<file path="src/rtl/q3_seq_pkg.sv">
// ---------------------------------------------------------------------------
// q3_seq_pkg
// Shared types and constants for the q3 exhaustive test-vector sequencer.
// The sequencer walks every input combination of the 4-input NAND/NOT
// network and checks its output w against a stored truth table.
//
// Contents:
//   state_t   - sequencer FSM states
//   VEC_W     - width of one input vector {a,b,c,d}
//   NUM_VEC   - number of vectors in an exhaustive run
//   ERR_W     - width of the error counter (must hold NUM_VEC itself)
//   Q3_EXPECT - reference truth table, bit i = expected w for vector i
// ---------------------------------------------------------------------------
package q3_seq_pkg;

    typedef enum logic [1:0] {
        IDLE   = 2'd0,
        SETTLE = 2'd1,
        SAMPLE = 2'd2,
        DONE   = 2'd3
    } state_t;

    localparam int VEC_W   = 4;
    localparam int NUM_VEC = 16;

    // The counter must reach NUM_VEC (every vector failing), hence the +1.
    localparam int ERR_W   = $clog2(NUM_VEC + 1);

    localparam logic [NUM_VEC-1:0] Q3_EXPECT = 16'h1BBB;

endpackage : q3_seq_pkg

</file>
<file path="src/rtl/q3_vector_sequencer_settle_timer.sv">
// ---------------------------------------------------------------------------
// settle_timer
// Loadable down-counter that measures how long a test vector has been held.
// It stops at zero rather than wrapping, so the zero flag stays asserted
// until the next load.
//
// Ports:
//   clk       in  1  rising-edge clock
//   rst_n     in  1  asynchronous active-low reset (count -> 0)
//   load      in  1  load count with load_val (has priority over en)
//   load_val  in  W  value to load
//   en        in  1  decrement enable
//   zero      out 1  count is zero
// ---------------------------------------------------------------------------
module settle_timer #(
    parameter int W = 3
) (
    input  logic         clk,
    input  logic         rst_n,
    input  logic         load,
    input  logic [W-1:0] load_val,
    input  logic         en,
    output logic         zero
);

    logic [W-1:0] count;

    // Load wins over decrement; the counter saturates at zero.
    always_ff @(posedge clk or negedge rst_n) begin
        if (!rst_n) begin
            count <= '0;
        end else if (load) begin
            count <= load_val;
        end else if (en && (count != '0)) begin
            count <= count - 1'b1;
        end
    end

    assign zero = (count == '0);

endmodule : settle_timer

</file>
<file path="src/rtl/q3_vector_sequencer.sv">
// ---------------------------------------------------------------------------
// q3_vector_sequencer
// Exhaustive test-vector controller for the 4-input NAND/NOT network.
// On start it applies all 16 input combinations in ascending order, holds
// each for SETTLE_CYC cycles so the switch-level delays resolve, samples w
// for one cycle and compares it with EXPECT. It reports the error count,
// the first failing vector and an overall pass flag.
//
// Parameters:
//   SETTLE_CYC  cycles each vector is held before sampling (>= 1)
//   EXPECT      expected w per vector, bit i for vector i = {a,b,c,d}
//
// Ports:
//   clk              in  1  rising-edge clock
//   rst_n            in  1  asynchronous active-low reset
//   start            in  1  begin a run (honoured only in IDLE)
//   abort            in  1  cancel a run in progress
//   dut_in           out 4  {a,b,c,d} driven to the circuit
//   dut_w            in  1  circuit output w
//   vec_idx          out 4  index of the vector currently applied
//   busy             out 1  high while settling or sampling
//   done             out 1  one-cycle pulse at the end of a completed run
//   pass             out 1  last completed run had no mismatches
//   err_cnt          out 5  mismatches in the current or last run
//   first_err_valid  out 1  at least one mismatch seen this run
//   first_err_idx    out 4  index of the first mismatching vector
// ---------------------------------------------------------------------------
module q3_vector_sequencer
    import q3_seq_pkg::*;
#(
    parameter int                 SETTLE_CYC = 4,
    parameter logic [NUM_VEC-1:0] EXPECT     = Q3_EXPECT
) (
    input  logic             clk,
    input  logic             rst_n,
    input  logic             start,
    input  logic             abort,
    output logic [VEC_W-1:0] dut_in,
    input  logic             dut_w,
    output logic [VEC_W-1:0] vec_idx,
    output logic             busy,
    output logic             done,
    output logic             pass,
    output logic [ERR_W-1:0] err_cnt,
    output logic             first_err_valid,
    output logic [VEC_W-1:0] first_err_idx
);

    // A zero-length settle window would sample before the vector is applied.
    generate
        if (SETTLE_CYC < 1) begin : g_bad_settle
            $error("q3_vector_sequencer: SETTLE_CYC must be at least 1");
        end
    endgenerate

    // Guarded so an illegal SETTLE_CYC still yields a legal width while the
    // elaboration error above is reported.
    localparam int TW = (SETTLE_CYC < 1) ? 1 : $clog2(SETTLE_CYC + 1);
    localparam logic [TW-1:0] RELOAD = TW'(SETTLE_CYC - 1);
    localparam logic [VEC_W-1:0] LAST_VEC = VEC_W'(NUM_VEC - 1);

    state_t           state;
    state_t           state_next;
    logic             timer_load;
    logic             timer_en;
    logic             timer_zero;
    logic             mismatch;
    logic [ERR_W-1:0] err_after;

    // -----------------------------------------------------------------------
    // Settle timer
    // -----------------------------------------------------------------------
    settle_timer #(
        .W(TW)
    ) u_settle_timer (
        .clk      (clk),
        .rst_n    (rst_n),
        .load     (timer_load),
        .load_val (RELOAD),
        .en       (timer_en),
        .zero     (timer_zero)
    );

    // -----------------------------------------------------------------------
    // Compare
    // -----------------------------------------------------------------------
    // The case-equality makes X/Z on dut_w count as a mismatch in simulation;
    // synthesis treats it as an ordinary equality.
    assign mismatch  = (dut_w === EXPECT[vec_idx]) ? 1'b0 : 1'b1;
    assign err_after = err_cnt + {{(ERR_W-1){1'b0}}, mismatch};

    // dut_in is the vector register itself, so it is flop-driven.
    assign dut_in = vec_idx;

    // -----------------------------------------------------------------------
    // FSM state register
    // -----------------------------------------------------------------------
    always_ff @(posedge clk or negedge rst_n) begin
        if (!rst_n) begin
            state <= IDLE;
        end else begin
            state <= state_next;
        end
    end

    // -----------------------------------------------------------------------
    // FSM next state and timer control
    // -----------------------------------------------------------------------
    // Abort is only honoured in SETTLE and SAMPLE; start only in IDLE, so a
    // simultaneous start+abort in IDLE naturally lets start win.
    always_comb begin
        state_next = state;
        timer_load = 1'b0;
        timer_en   = 1'b0;
        case (state)
            IDLE: begin
                if (start) begin
                    state_next = SETTLE;
                    timer_load = 1'b1;
                end
            end
            SETTLE: begin
                if (abort) begin
                    state_next = IDLE;
                end else if (timer_zero) begin
                    state_next = SAMPLE;
                end else begin
                    timer_en = 1'b1;
                end
            end
            SAMPLE: begin
                if (abort) begin
                    state_next = IDLE;
                end else if (vec_idx == LAST_VEC) begin
                    state_next = DONE;
                end else begin
                    state_next = SETTLE;
                    timer_load = 1'b1;
                end
            end
            DONE: begin
                state_next = IDLE;
            end
            default: begin
                state_next = IDLE;
            end
        endcase
    end

    // -----------------------------------------------------------------------
    // Status outputs, registered from the next state so they line up with it
    // -----------------------------------------------------------------------
    always_ff @(posedge clk or negedge rst_n) begin
        if (!rst_n) begin
            busy <= 1'b0;
            done <= 1'b0;
        end else begin
            busy <= (state_next == SETTLE) || (state_next == SAMPLE);
            done <= (state_next == DONE);
        end
    end

    // -----------------------------------------------------------------------
    // Vector index and error bookkeeping
    // -----------------------------------------------------------------------
    // An abort that lands on a SAMPLE cycle discards that sample: the run is
    // being cancelled, so the partial results stop at the previous vector.
    always_ff @(posedge clk or negedge rst_n) begin
        if (!rst_n) begin
            vec_idx         <= '0;
            pass            <= 1'b0;
            err_cnt         <= '0;
            first_err_valid <= 1'b0;
            first_err_idx   <= '0;
        end else begin
            case (state)
                IDLE: begin
                    if (start) begin
                        vec_idx         <= '0;
                        pass            <= 1'b0;
                        err_cnt         <= '0;
                        first_err_valid <= 1'b0;
                        first_err_idx   <= '0;
                    end
                end
                SETTLE: begin
                    if (abort) begin
                        vec_idx <= '0;
                        pass    <= 1'b0;
                    end
                end
                SAMPLE: begin
                    if (abort) begin
                        vec_idx <= '0;
                        pass    <= 1'b0;
                    end else begin
                        err_cnt <= err_after;
                        if (mismatch && !first_err_valid) begin
                            first_err_valid <= 1'b1;
                            first_err_idx   <= vec_idx;
                        end
                        if (vec_idx == LAST_VEC) begin
                            pass <= (err_after == '0);
                        end else begin
                            vec_idx <= vec_idx + 1'b1;
                        end
                    end
                end
                default: begin
                end
            endcase
        end
    end

endmodule : q3_vector_sequencer

</file>
<file path="config.mk">
export PLATFORM = asap7
export DESIGN_NAME = q3_vector_sequencer
export DESIGN_NICKNAME = d
export VERILOG_FILES = /design/src/rtl/q3_seq_pkg.sv /design/src/rtl/q3_vector_sequencer_settle_timer.sv /design/src/rtl/q3_vector_sequencer.sv
export SDC_FILE = /design/constraint.sdc
export NUM_CORES = 1
export LEC_CHECK = 0
export CAP_MARGIN = 20
export CORE_MARGIN = 1.5
export CORE_UTILIZATION = 30
export CORNER = TC
export DETAILED_ROUTE_END_ITERATION = 10
export DONT_BUFFER_PORTS = 1
export HOLD_SLACK_MARGIN = 15.0
export PLACE_DENSITY_LB_ADDON = 0.25
export SYNTH_ARGS = -nofsm -noshare
export SYNTH_HDL_FRONTEND = slang
export SYNTH_SLANG_ARGS = --single-unit
</file>
<file path="constraint.sdc">
# times in ps, capacitances in fF
create_clock -name clk -period 240 [get_ports clk]
set_input_delay 12 -clock clk [delete_from_list [all_inputs] [get_ports clk]]
set_output_delay 12 -clock clk [all_outputs]
set_load 1 [all_outputs]
</file>
Word-level counts from Yosys, hierarchy flattened. Memories as Yosys holds them, arrays and structs flattened. Cells that the tools add are included.

$add $sub $neg: 3. Multipliers: 0. Div/mod/pow operators: 0. Magnitude comparators: 1. Eq/ne operators: 14. Shifts and indexed selects: 0. Multiplexer cells: 36. Bitwise operators: 0. Reduce and logical (&&, ||, !) cells: 15.

Operators with widths (number): 2-to-1 mux 4 bit (6); 2-to-1 mux 1 bit (14); case mux 4 bit (3 select lines) (1); AND reduction 4 bit (3); 2-to-1 mux 2 bit (5); 2-to-1 mux 5 bit (2); case mux 5 bit (2 select lines) (1); equality test 2 bit, second input constant (4); != test 2 bit, second input constant (4); case mux 2 bit (4 select lines) (1); case mux 4 bit (2 select lines) (1); 2-to-1 mux 3 bit (2); != test 3 bit, second input constant (2); nonzero test 3 bit (2); adder 5 x 1 -> 5 bit (1); zero test 5 bit (1); less-than comparator 4 x 5 -> 1 bit, second input constant (1); adder 4 x 1 -> 4 bit, second input constant (1); equality test 2 x 1 -> 1 bit, second input constant (2); equality test 4 bit, second input constant (1); case mux 1 bit (2 select lines) (2); nonzero test 2 bit (2); zero test 3 bit (1); case mux 1 bit (3 select lines) (1); other kinds (7) (8).

Register bits after elaboration: 22. Latch bits: 0. Memory bits (writable): 0. Bits in read-only memories: 16. Input port bits: 5. Output and inout bits: 21. Word-level logic and storage cells: 79. Memories: 1.

Memory list: (name not given) (words 16, width 1, rd ports 1, clocked after memory_dff 0, write ports 0, line q3_vector_sequencer.sv:89) `assign mismatch = (dut_w === EXPECT[vec_idx]) ? 1'b0 : 1'b1;`.

Depth between registers and ports, before layout. Gate-level depths: netlist (run 1).

Depth in word-level cells: 9. Depth in mapped cells: 6. Depth with buffers taken out: 5.

Modules after synthesis. From an unflattened synthesis (run 1), not the netlist that was laid out.

Cell total of the unflattened synthesis: 148. Area total of the unflattened synthesis: 19.318 µm².

Modules (own cells, without submodules): q3_vector_sequencer (instances 1, cells an instance 130, area each 16.782 µm², sequential area each 7.203 µm²); settle_timer (instances 1, cells an instance 18, area each 2.537 µm², sequential area each 1.137 µm²).

Worst setup path before layout (run 1). Ideal clock, no wire load.

Kind: register to register. Start: register vec_idx[0] (netlist: dut_in[0]). End: register first_err_idx[1]. Library setup time: 25.2 ps. Arrival: 233.9 ps. Required time: 214.8 ps. Slack: -19.1 ps. Stages on the path, launching flop included: 7. Path buffers: 1. Period minus slack after synthesis: 259.1 ps. Path through: DFFASRHQNx1 > BUFx6f > OR3x1 > OA211x2 > OA211x2 > OR3x1 > OAI21x1.

Longest elaborated chain between the ends: 7.

Ends and longest elaborated chain: start: declaration (line q3_vector_sequencer.sv:40) `output logic [VEC_W-1:0] vec_idx,`; start signal: assignment (line q3_vector_sequencer.sv:205) `vec_idx <= vec_idx + 1'b1;`; memory read (16 x 1 bit); 2-to-1 mux 1 bit (not written as such) (line q3_vector_sequencer.sv:89); === test 1 bit (line q3_vector_sequencer.sv:89); 2-to-1 mux 1 bit (line q3_vector_sequencer.sv:89); logical AND 1 bit (line q3_vector_sequencer.sv:198) `if (mismatch && !first_err_valid) begin`; != test 2 bit (no line); AND reduction 4 bit (no line); end signal: assignment (line q3_vector_sequencer.sv:200) `first_err_idx <= vec_idx;`; end: declaration (line q3_vector_sequencer.sv:46) `output logic [VEC_W-1:0] first_err_idx`.

No other way between the ends. The select of a mux whose other input is x is not followed. A chain may end at the register's enable or synchronous reset.

Worst setup path in the final report (run 1).
Start: register vec_idx[0] (netlist: dut_in[0]). End: register u_settle_timer.count[2].

Longest elaborated chain between the ends: 5. Elaborated cells on any way between the ends: 6. Classes of those cells: eq/ne: 1; mux: 4; reduce/logical: 1.

Ends and longest elaborated chain: equality test 4 bit * (line q3_vector_sequencer.sv:134) `end else if (vec_idx == LAST_VEC) begin`; 2-to-1 mux 1 bit * (line q3_vector_sequencer.sv:134); 2-to-1 mux 1 bit * (line q3_vector_sequencer.sv:132) `if (abort) begin`; case mux 1 bit (2 select lines) * (line q3_vector_sequencer.sv:115) `case (state)`; 2-to-1 mux 3 bit or nonzero test 2 bit (tied branches); end signal: assignment (line q3_vector_sequencer_settle_timer.sv:33) `count <= load_val;`; end signal: assignment (line q3_vector_sequencer_settle_timer.sv:35) `count <= count - 1'b1;`; end: declaration (line q3_vector_sequencer_settle_timer.sv:26) `logic [W-1:0] count;`.

Every way passes the cells marked *; elsewhere a longest branch is shown, timed or not.

==> flow_summary.yaml, run 1 <==
routing:
  drtPass1Iterations: 3
  antenna_left: 0
  routed-wl-m4_um: 34
  m3_wirelength_um: 207
  drt_iter0_markers: 17
  routed_wl_um: 398
  route.detailed.drc: 0
  wl_m2_um: 149
  vias_per_cell: 5.76
  vias: 1395
  routedWlPerCell_um: 1.64
timing:
  final-setup-viol-count: 11
  maxSlewHeadroom_pct: 69.4
  fin_ws_ps: -6.40
  clock_skew_ps: 4.28
  period_minus_slack_ps: 246
  worst_pin_slew_ps: 98.1
  rsz0062_at_grt: "true"
  layout_worst_path_cycle_share_pct: 103
  hold_violations: 0
  drv_slew: 0
  tns_ps: -36.2
  fmax_mhz: 4060
setup_path:
  r2r-end: "u_settle_timer.count[2]"
  cp.required_ps: 273
  worst_setup_path_start_kind: "register"
  r2r_cells: 6
  end_kind: "register"
  worst_ep_arrival_time_ps: 280
  r2r_start: "dut_in[0]"
  path_max_fanout: 5
  crit_type: "reg2reg"
  ff2ff_setup_slack_ps: -6
floorplan:
  core-area_um2: 58.8
  start_util_pct: 31.3
  fp.dieH_um: 10.8
  rows: 28
  die_w_um: 10.8
  ioPinCount: 26
  die-area_um2: 117
synth:
  synth.avg_cell_area_um2: 0.132
  syn_inst: 140
  ys_ff_latch: 22
  syn_area_um2: 18.4
  ys_seq_area_share_pct: 45.3
  ys_async_sr_fraction_pct: 100
  yosys_warnings: 1
  synthDistinctLibCells: 25
  synth-main-ff-cell: "DFFASRHQNx1"
placement:
  routabilityCongestion: 0.505
  dp_hpwl_um: 315
  io_buffers: 0
  dp_slack_ps: -6.98
power:
  p_sw_share_pct: 39.3
  pwr-share-clk_pct: 17.2
  p_comb_share_pct: 46.3
  p_leak_nw: 18.2
  p_int_mw: 0.161
  p_per_area_nw_per_um2: 11500
  peakVddDrop_mv: 2.74
  power_frac_seq_pct: 36.6
  power.total_mw: 0.265
  power.switching_mw: 0.104
global_routing:
  grt_pass1_vias: 1318
  grt_max_degree: 23
  grt_pass1_wl_um: 633
  overflow: 0
  grt_util_all_layers_pct: 4.07
clocking:
  cts_buffers: 3
  htree_levels: 1
  cts-root-buf: "BUFx2"
  clk_latency_ps: 47
  clk_pin_slew_ps: 37
  cts_tree: "done"
  cts_buffer_depth: 2
  clock-sinks: 22
run:
  maxCapViolCount: 0
layout:
  post-route-util_pct: 39.3
  syn2layout_area_growth_pct: 25.6
  multi_input_area_um2: 7.92
  register_area_um2: 8.34
  nets: 193
  nFillCells: 313
  diodes: 0
  drive_gt1_share_pct: 33.3
  final_cell_mix: "INVx1, DFFASRHQNx1, TIEHIx1, BUFx3, BUFx2"
  final_common_cell: "INVx1"
status:
  status: "complete, but fails checks"
  violations: "setup timing"
worst_hold_path:
  hold_path.class: "in2async"
## state kept, by name (all words and copies together), names as in the netlist
register              cells
u_settle_timer.count      3
first_err_valid           1
err_cnt                   5
dut_in                    4
done                      1
state                     2
first_err_idx             4
busy                      1
pass                      1
## how the worst max path moves through the flow
stage | from | endpoint | slack (ps)
2_1_floorplan | dut_in[0] | first_err_idx[1] | -15
3_3_place_gp | state[1] | first_err_idx[2] | -4
3_5_place_dp | state[1] | first_err_idx[1] | -7
4_1_cts | dut_in[0] | u_settle_timer.count[2] | -5
5_1_grt | dut_in[0] | first_err_idx[3] | -13
6_report | dut_in[0] | u_settle_timer.count[2] | -6
## repair_timing
item,CTS,global route
hold endpoints to repair,37,0
setup buffers,1,0
pin swaps,2,4
endpoints found under the setup margin,12,16
resized for setup,2,1
hold buffers,10,0
## cells in the mapped netlist, types with 2 or more instances
library cell  number  area, µm²
OR2x2              4      0.350
OA211x2            3      0.350
OA21x2             9      0.919
AND3x1             6      0.525
OR4x1              7      0.714
BUFx2              9      0.656
OR3x1             11      0.962
AND5x1             2      0.233
AND4x1             2      0.204
AND2x2             4      0.350
BUFx6f             2      0.292
AO21x1             7      0.612
OAI21x1            9       1.05
DFFASRHQNx1       22       8.34
INVx1             24       1.05
NAND2x1            2      0.175
NOR2x1             9      0.787
## cell type report
type | instances | share of cell area [%]
tie | 22 | 4.16
inverter | 25 | 4.79
sequential | 22 | 36.1
multi-input combinational | 80 | 34.2
clock buffer | 3 | 0.946
tap | 56 | 7.06
timing repair buffer | 34 | 12.7
## through the flow
stage                     cells  hold slack, ps  cell area (µm²)
after detailed placement    228           -8.40             22.0
after CTS                   242            19.8             23.1
after global placement      228           -8.39             22.0
after global routing        242            21.4             23.1
final                       242            18.1             23.1
after floorplan             161           -9.16             19.3
## cells by family after synthesis
| group | Yosys count | synth area share, % |
|---|---|---|
| AOI/OAI and AO/OA | 31 | 18.1 |
| and+or+nand+nor | 49 | 24.7 |
| other | 1 | 0.238 |
| DFF | 22 | 45.3 |
| buffers and inverters | 37 | 11.6 |
## per-layer routing
metal / track usage (%) / vias to the layer above / share of wire [%]
M1: - / 533 / -
M2: 8.24 / 773 / 37
M3: 9.08 / 73 / 52
M4: 1.93 / 16 / 8.5
M5: 0.275 / 0 / 1.8
M6: 0 / 0 / 0
M7: 0 / - / 0
## power groups by stage
stage / combinational (mW) / clock [mW] / sequential (mW)
floorplan: 0.0888 / 0 / 0.0984
global placement: 0.114 / 0 / 0.0996
detailed placement: 0.115 / 0 / 0.0997
CTS: 0.124 / 0.0468 / 0.0969
global route: 0.129 / 0.0484 / 0.0980
finish: 0.123 / 0.0455 / 0.0969
## critical path, cell delays in order, from the launching register on
cell and delay (ps):
DFFASRHQNx1 67, BUFx3 28, BUFx3 20, OR4x1 45, AO21x1 30, OR3x1 30, INVx1 10
(Power assumes the default switching activity.)
==> run 2, diff against run 1 <==
CORE_UTILIZATION = 56   (was 30)
==> flow_summary.yaml, run 2 (same netlist as run 1, synthesis figures left out) <==
status:
  status: "complete, but fails checks"
  violations: "setup timing"
clocking:
  htree_levels: 1
  clock-sinks: 22
  clk_latency_ps: 50
  clk_pin_slew_ps: 41
  cts_tree: "done"
  cts-root-buf: "BUFx2"
  cts_buffers: 3
  cts_buffer_depth: 2
setup_path:
  max_stage_delay_ps: 79
  worst_setup_path_start_kind: "register"
  end_kind: "register"
  ff2ff_setup_slack_ps: -21
  r2r_cells: 6
  path_max_fanout: 9
  crit_type: "reg2reg"
  cp.required_ps: 270
  crit_chain: "BUFx3, INVx2, OA211x2, NOR2x2, OR3x2, OAI21x1"
  r2r_start: "dut_in[0]"
  r2r-end: "first_err_idx[3]"
  worst_ep_arrival_time_ps: 291
  slowest_stage: "DFFASRHQNx1"
layout:
  final_common_cell: "INVx1"
  largest_register_ff_count: 5
  nFillCells: 178
  multi_input_area_um2: 7.90
  register_area_um2: 8.34
  post-route-util_pct: 73.4
  syn2layout_area_growth_pct: 22.1
  diodes: 0
  final_cell_mix: "INVx1, DFFASRHQNx1, TIEHIx1, BUFx3, BUFx2"
  drive_gt1_share_pct: 32.4
  nets: 191
  regMostFlops: "err_cnt"
global_routing:
  use_m4_pct: 1.48
  grt_use_m3_pct: 11.8
  grt_pass1_wl_um: 596
  overflow: 0
  busiest_layer: "M2"
  grt_util_all_layers_pct: 5.80
  grt_max_degree: 23
  grt_pass1_vias: 1310
  use_m2_pct: 12.8
timing:
  fin_ws_ps: -21.2
  layout_worst_path_cycle_share_pct: 109
  fmax_mhz: 3830
  hold_violations: 0
  rsz0062_at_grt: "true"
  drv_slew: 0
  tns_ps: -193
  period_minus_slack_ps: 261
  final-setup-viol-count: 19
  maxSlewHeadroom_pct: 70.4
  worst_pin_slew_ps: 94.7
  clock_skew_ps: 5.65
run:
  maxCapViolCount: 0
routing:
  routedWlPerCell_um: 1.63
  route.detailed.drc: 0
  routed-wl-m4_um: 32
  m3_wirelength_um: 185
  antenna_left: 0
  wl_m2_um: 129
  drt_iter0_markers: 27
  routed_wl_um: 366
  vias: 1409
  vias_per_cell: 6.26
  drtPass1Iterations: 2
floorplan:
  rows: 20
  die-area_um2: 76.3
  fp.dieH_um: 8.73
  ioPinCount: 26
  die_w_um: 8.73
  core-area_um2: 30.6
  start_util_pct: 60.1
worst_hold_path:
  hold_path.class: "in2async"
placement:
  io_buffers: 0
  routabilityCongestion: 0.532
  dp_hpwl_um: 285
power:
  p_leak_nw: 17.6
  p_per_area_nw_per_um2: 11800
  peakVddDrop_mv: 6.44
==> run 2: changes by cell type in the layout (fill, tap and decap cells not counted), sizes merged <==
cell and delta:
BUF -2, INV +1
==> run 2: power by group <==
group	internal [mW]	switching (mW)
combinational	0.0585	0.0588
sequential	0.0869	0.0118
clock	0.0148	0.0345
total	0.160	0.105
==> run 2: cell type report <==
cell class	instances	share of cell area, %
sequential	22	37.1
multi-input combinational	80	35.1
timing repair buffer	32	12.1
tap	40	5.19
inverter	25	4.93
tie	22	4.28
clock buffer	3	0.973
clock inverter	1	0.324
==> run 2: worst max path at each step <==
stage,slack [ps],from,cells past startpoint,endpoint
after floorplan,-15,dut_in[0],6,first_err_idx[1]
after global placement,-11,dut_in[3],6,first_err_idx[2]
after detailed placement,-16,dut_in[0],5,first_err_idx[2]
after CTS,-19,dut_in[0],5,first_err_idx[3]
after global routing,-27,dut_in[3],6,first_err_idx[3]
final,-21,dut_in[0],6,first_err_idx[3]
==> run 2: what timing repair did <==
action | 4_1_cts | 5_1_grt
hold buffers | 10 | 0
gates cloned | 0 | 0
endpoints found under the setup margin | 19 | 19
resized for setup | 1 | 2
hold endpoints to repair | 29 | 0
pin swaps | 8 | 2
setup buffers | 1 | 0
==> run 2: worst max-delay path, delay by kind of cell (launching register included) <==
family          cells  cell delay, ps
buf+inv             2              38
flops               1              79
compound gates      2              50
simple gates        2              74
==> run 2: metal layers <==
layer | vias up | part of all wire [%]
M7 | - | 0
M6 | 0 | 0
M5 | 0 | 5.2
M4 | 20 | 8.7
M3 | 91 | 51
M2 | 768 | 35
M1 | 530 | -
==> run 2: per-stage QoR <==
step	total power [mW]	worst slack, ps	instances	area (µm²)	hold WS (ps)
final	0.265	-21.2	225	22.5	15.3
after global routing	0.276	-27.5	225	22.5	17.6
after CTS	0.264	-19.2	225	22.4	17.3
after detailed placement	0.208	-15.6	210	21.3	-8.71
after global placement	0.207	-10.8	210	21.3	-8.70
after floorplan	0.187	-14.7	161	19.3	-9.16
==> run 3, diff against run 2 <==
CAP_MARGIN = not set   (was 20)
MAX_ROUTING_LAYER = M5   (was not set)
==> flow_summary.yaml, run 3 (same netlist as run 1, synthesis figures left out) <==
setup_path:
  worst-path-stages: 6
  crit_start: "dut_in[0]"
  worst_setup_path_start_kind: "register"
  crit_chain: "BUFx3, INVx2, OA211x2, NOR2x2, OR3x2, OAI21x1"
  slowest_stage: "DFFASRHQNx1"
  worst_ep_arrival_time_ps: 288
  crit_type: "reg2reg"
  cp.required_ps: 270
  endpoint: "first_err_idx[2]"
  path_buf_inv: 2
  cpLargestDelayFamily: "flip-flops"
  end_kind: "register"
  r2r_start: "dut_in[0]"
  ff2ff_setup_slack_ps: -17
  max_stage_delay_ps: 78
  path_max_fanout: 7
  r2r_cells: 6
  r2r-end: "first_err_idx[2]"
clocking:
  cts_buffer_depth: 2
  cts_tree: "done"
  clock-sinks: 22
  cts_buffers: 3
  cts-root-buf: "BUFx2"
  htree_levels: 1
  clk_latency_ps: 48
  clk_pin_slew_ps: 37
worst_hold_path:
  hold_path.class: "in2async"
routing:
  wl_m2_um: 134
  drtPass1Iterations: 2
  vias: 1417
  routed_wl_um: 371
  vias_per_cell: 6.19
  route.detailed.drc: 0
  drt_iter0_markers: 10
  m3_wirelength_um: 187
  routed-wl-m4_um: 36
  routedWlPerCell_um: 1.62
  antenna_left: 0
layout:
  register_area_um2: 8.34
  syn2layout_area_growth_pct: 24.9
  final_cell_mix: "BUFx3, INVx1, DFFASRHQNx1, TIEHIx1, BUFx2"
  drive_gt1_share_pct: 33.3
  nFillCells: 159
  regMostFlops: "err_cnt"
  final_common_cell: "BUFx3"
  multi_input_area_um2: 7.89
  nets: 195
  diodes: 0
  largest_register_ff_count: 5
floorplan:
  fp.dieH_um: 8.73
  core-area_um2: 30.6
  rows: 20
  die_w_um: 8.73
  ioPinCount: 26
  die-area_um2: 76.3
  start_util_pct: 60.1
timing:
  holdWs_ps: 17.4
  layout_worst_path_cycle_share_pct: 107
  fmax_mhz: 3890
  worst_pin_slew_ps: 93.1
  hold_violations: 0
  maxSlewHeadroom_pct: 70.9
  final-setup-viol-count: 18
  drv_slew: 0
  rsz0062_at_grt: "true"
  period_minus_slack_ps: 257
  clock_skew_ps: 4.17
  tns_ps: -192
  fin_ws_ps: -17.3
run:
  maxCapViolCount: 0
placement:
  dp_hpwl_um: 286
  io_buffers: 0
  routabilityCongestion: 0.567
global_routing:
  grt_pass1_wl_um: 604
  grt_pass1_vias: 1318
  grt_util_all_layers_pct: 7.70
  grt_max_degree: 23
  overflow: 0
power:
  power.total_mw: 0.285
  p_leak_nw: 18.6
  peakVddDrop_mv: 7.06
  p_per_area_nw_per_um2: 12400
status:
  violations: "setup timing"
  status: "complete, but fails checks"
run 3: changes by cell type in the layout (fill, tap and decap cells not counted):
cell    delta
AND3x1     +1
AND3x2     -1
BUFx2      -1
BUFx3      +4
BUFx6f     +1
BUFx8      +1
INVx3      -1
run 3: power by group:
| part | total [mW] | switching, mW | internal (mW) |
|---|---|---|---|
| logic | 0.127 | 0.0610 | 0.0660 |
| registers | 0.0988 | 0.0119 | 0.0870 |
| clock network | 0.0593 | 0.0324 | 0.0269 |
| total | 0.285 | 0.105 | 0.180 |
run 3: worst reg2reg max path, stage by stage (launching register included):
cell and delay (ps):
DFFASRHQNx1 78, BUFx3 30, INVx2 9, OA211x2 34, NOR2x2 24, OR3x2 51
OAI21x1 16
run 3: through the flow:
| stage | utilization [%] | setup WS [ps] | cell area (µm²) | instances |
|---|---|---|---|---|
| 2_1_floorplan | - | -14.7 | 19.3 | 161 |
| 3_3_place_gp | 69.6 | -10.9 | 21.3 | 210 |
| 3_5_place_dp | 69.6 | -15.6 | 21.3 | 210 |
| 4_1_cts | 74.3 | -15.8 | 22.8 | 227 |
| 5_1_grt | 75.1 | -25.3 | 23.0 | 229 |
| 6_report | 75.1 | -17.3 | 23.0 | 229 |
run 3: metal layers:
layer | global-route usage (%) | share of wire [%]
M2 | 13.0 | 36
M3 | 12.6 | 50
M4 | 1.32 | 9.7
M5 | 1.61 | 3.2
M6 | - | 0
M7 | - | 0
run 3: worst min path at each step:
stage	start	endpoint	cells past startpoint
3_3_place_gp	rst_n	err_cnt[3]	0
6_report	rst_n	first_err_idx[1]	4
2_1_floorplan	rst_n	busy	0
5_1_grt	start	first_err_valid	3
3_5_place_dp	rst_n	err_cnt[3]	0
4_1_cts	rst_n	first_err_idx[2]	4
run 3: timing repair:
action | CTS | global route
setup buffers | 4 | 2
pin swaps | 9 | 7
hold endpoints to repair | 30 | 0
setup endpoints to repair | 18 | 19
gates resized for setup | 2 | 0
gates cloned | 0 | 0
hold buffers | 9 | 0
run 3: area by class of cell:
class | instances | area share (%)
Sequential cell | 22 | 36.3
Multi-Input combinational cell | 80 | 34.3
Timing Repair Buffer | 36 | 13.6
Tap cell | 40 | 5.07
Inverter | 25 | 4.82
Tie cell | 22 | 4.19
Clock buffer | 4 | 1.71
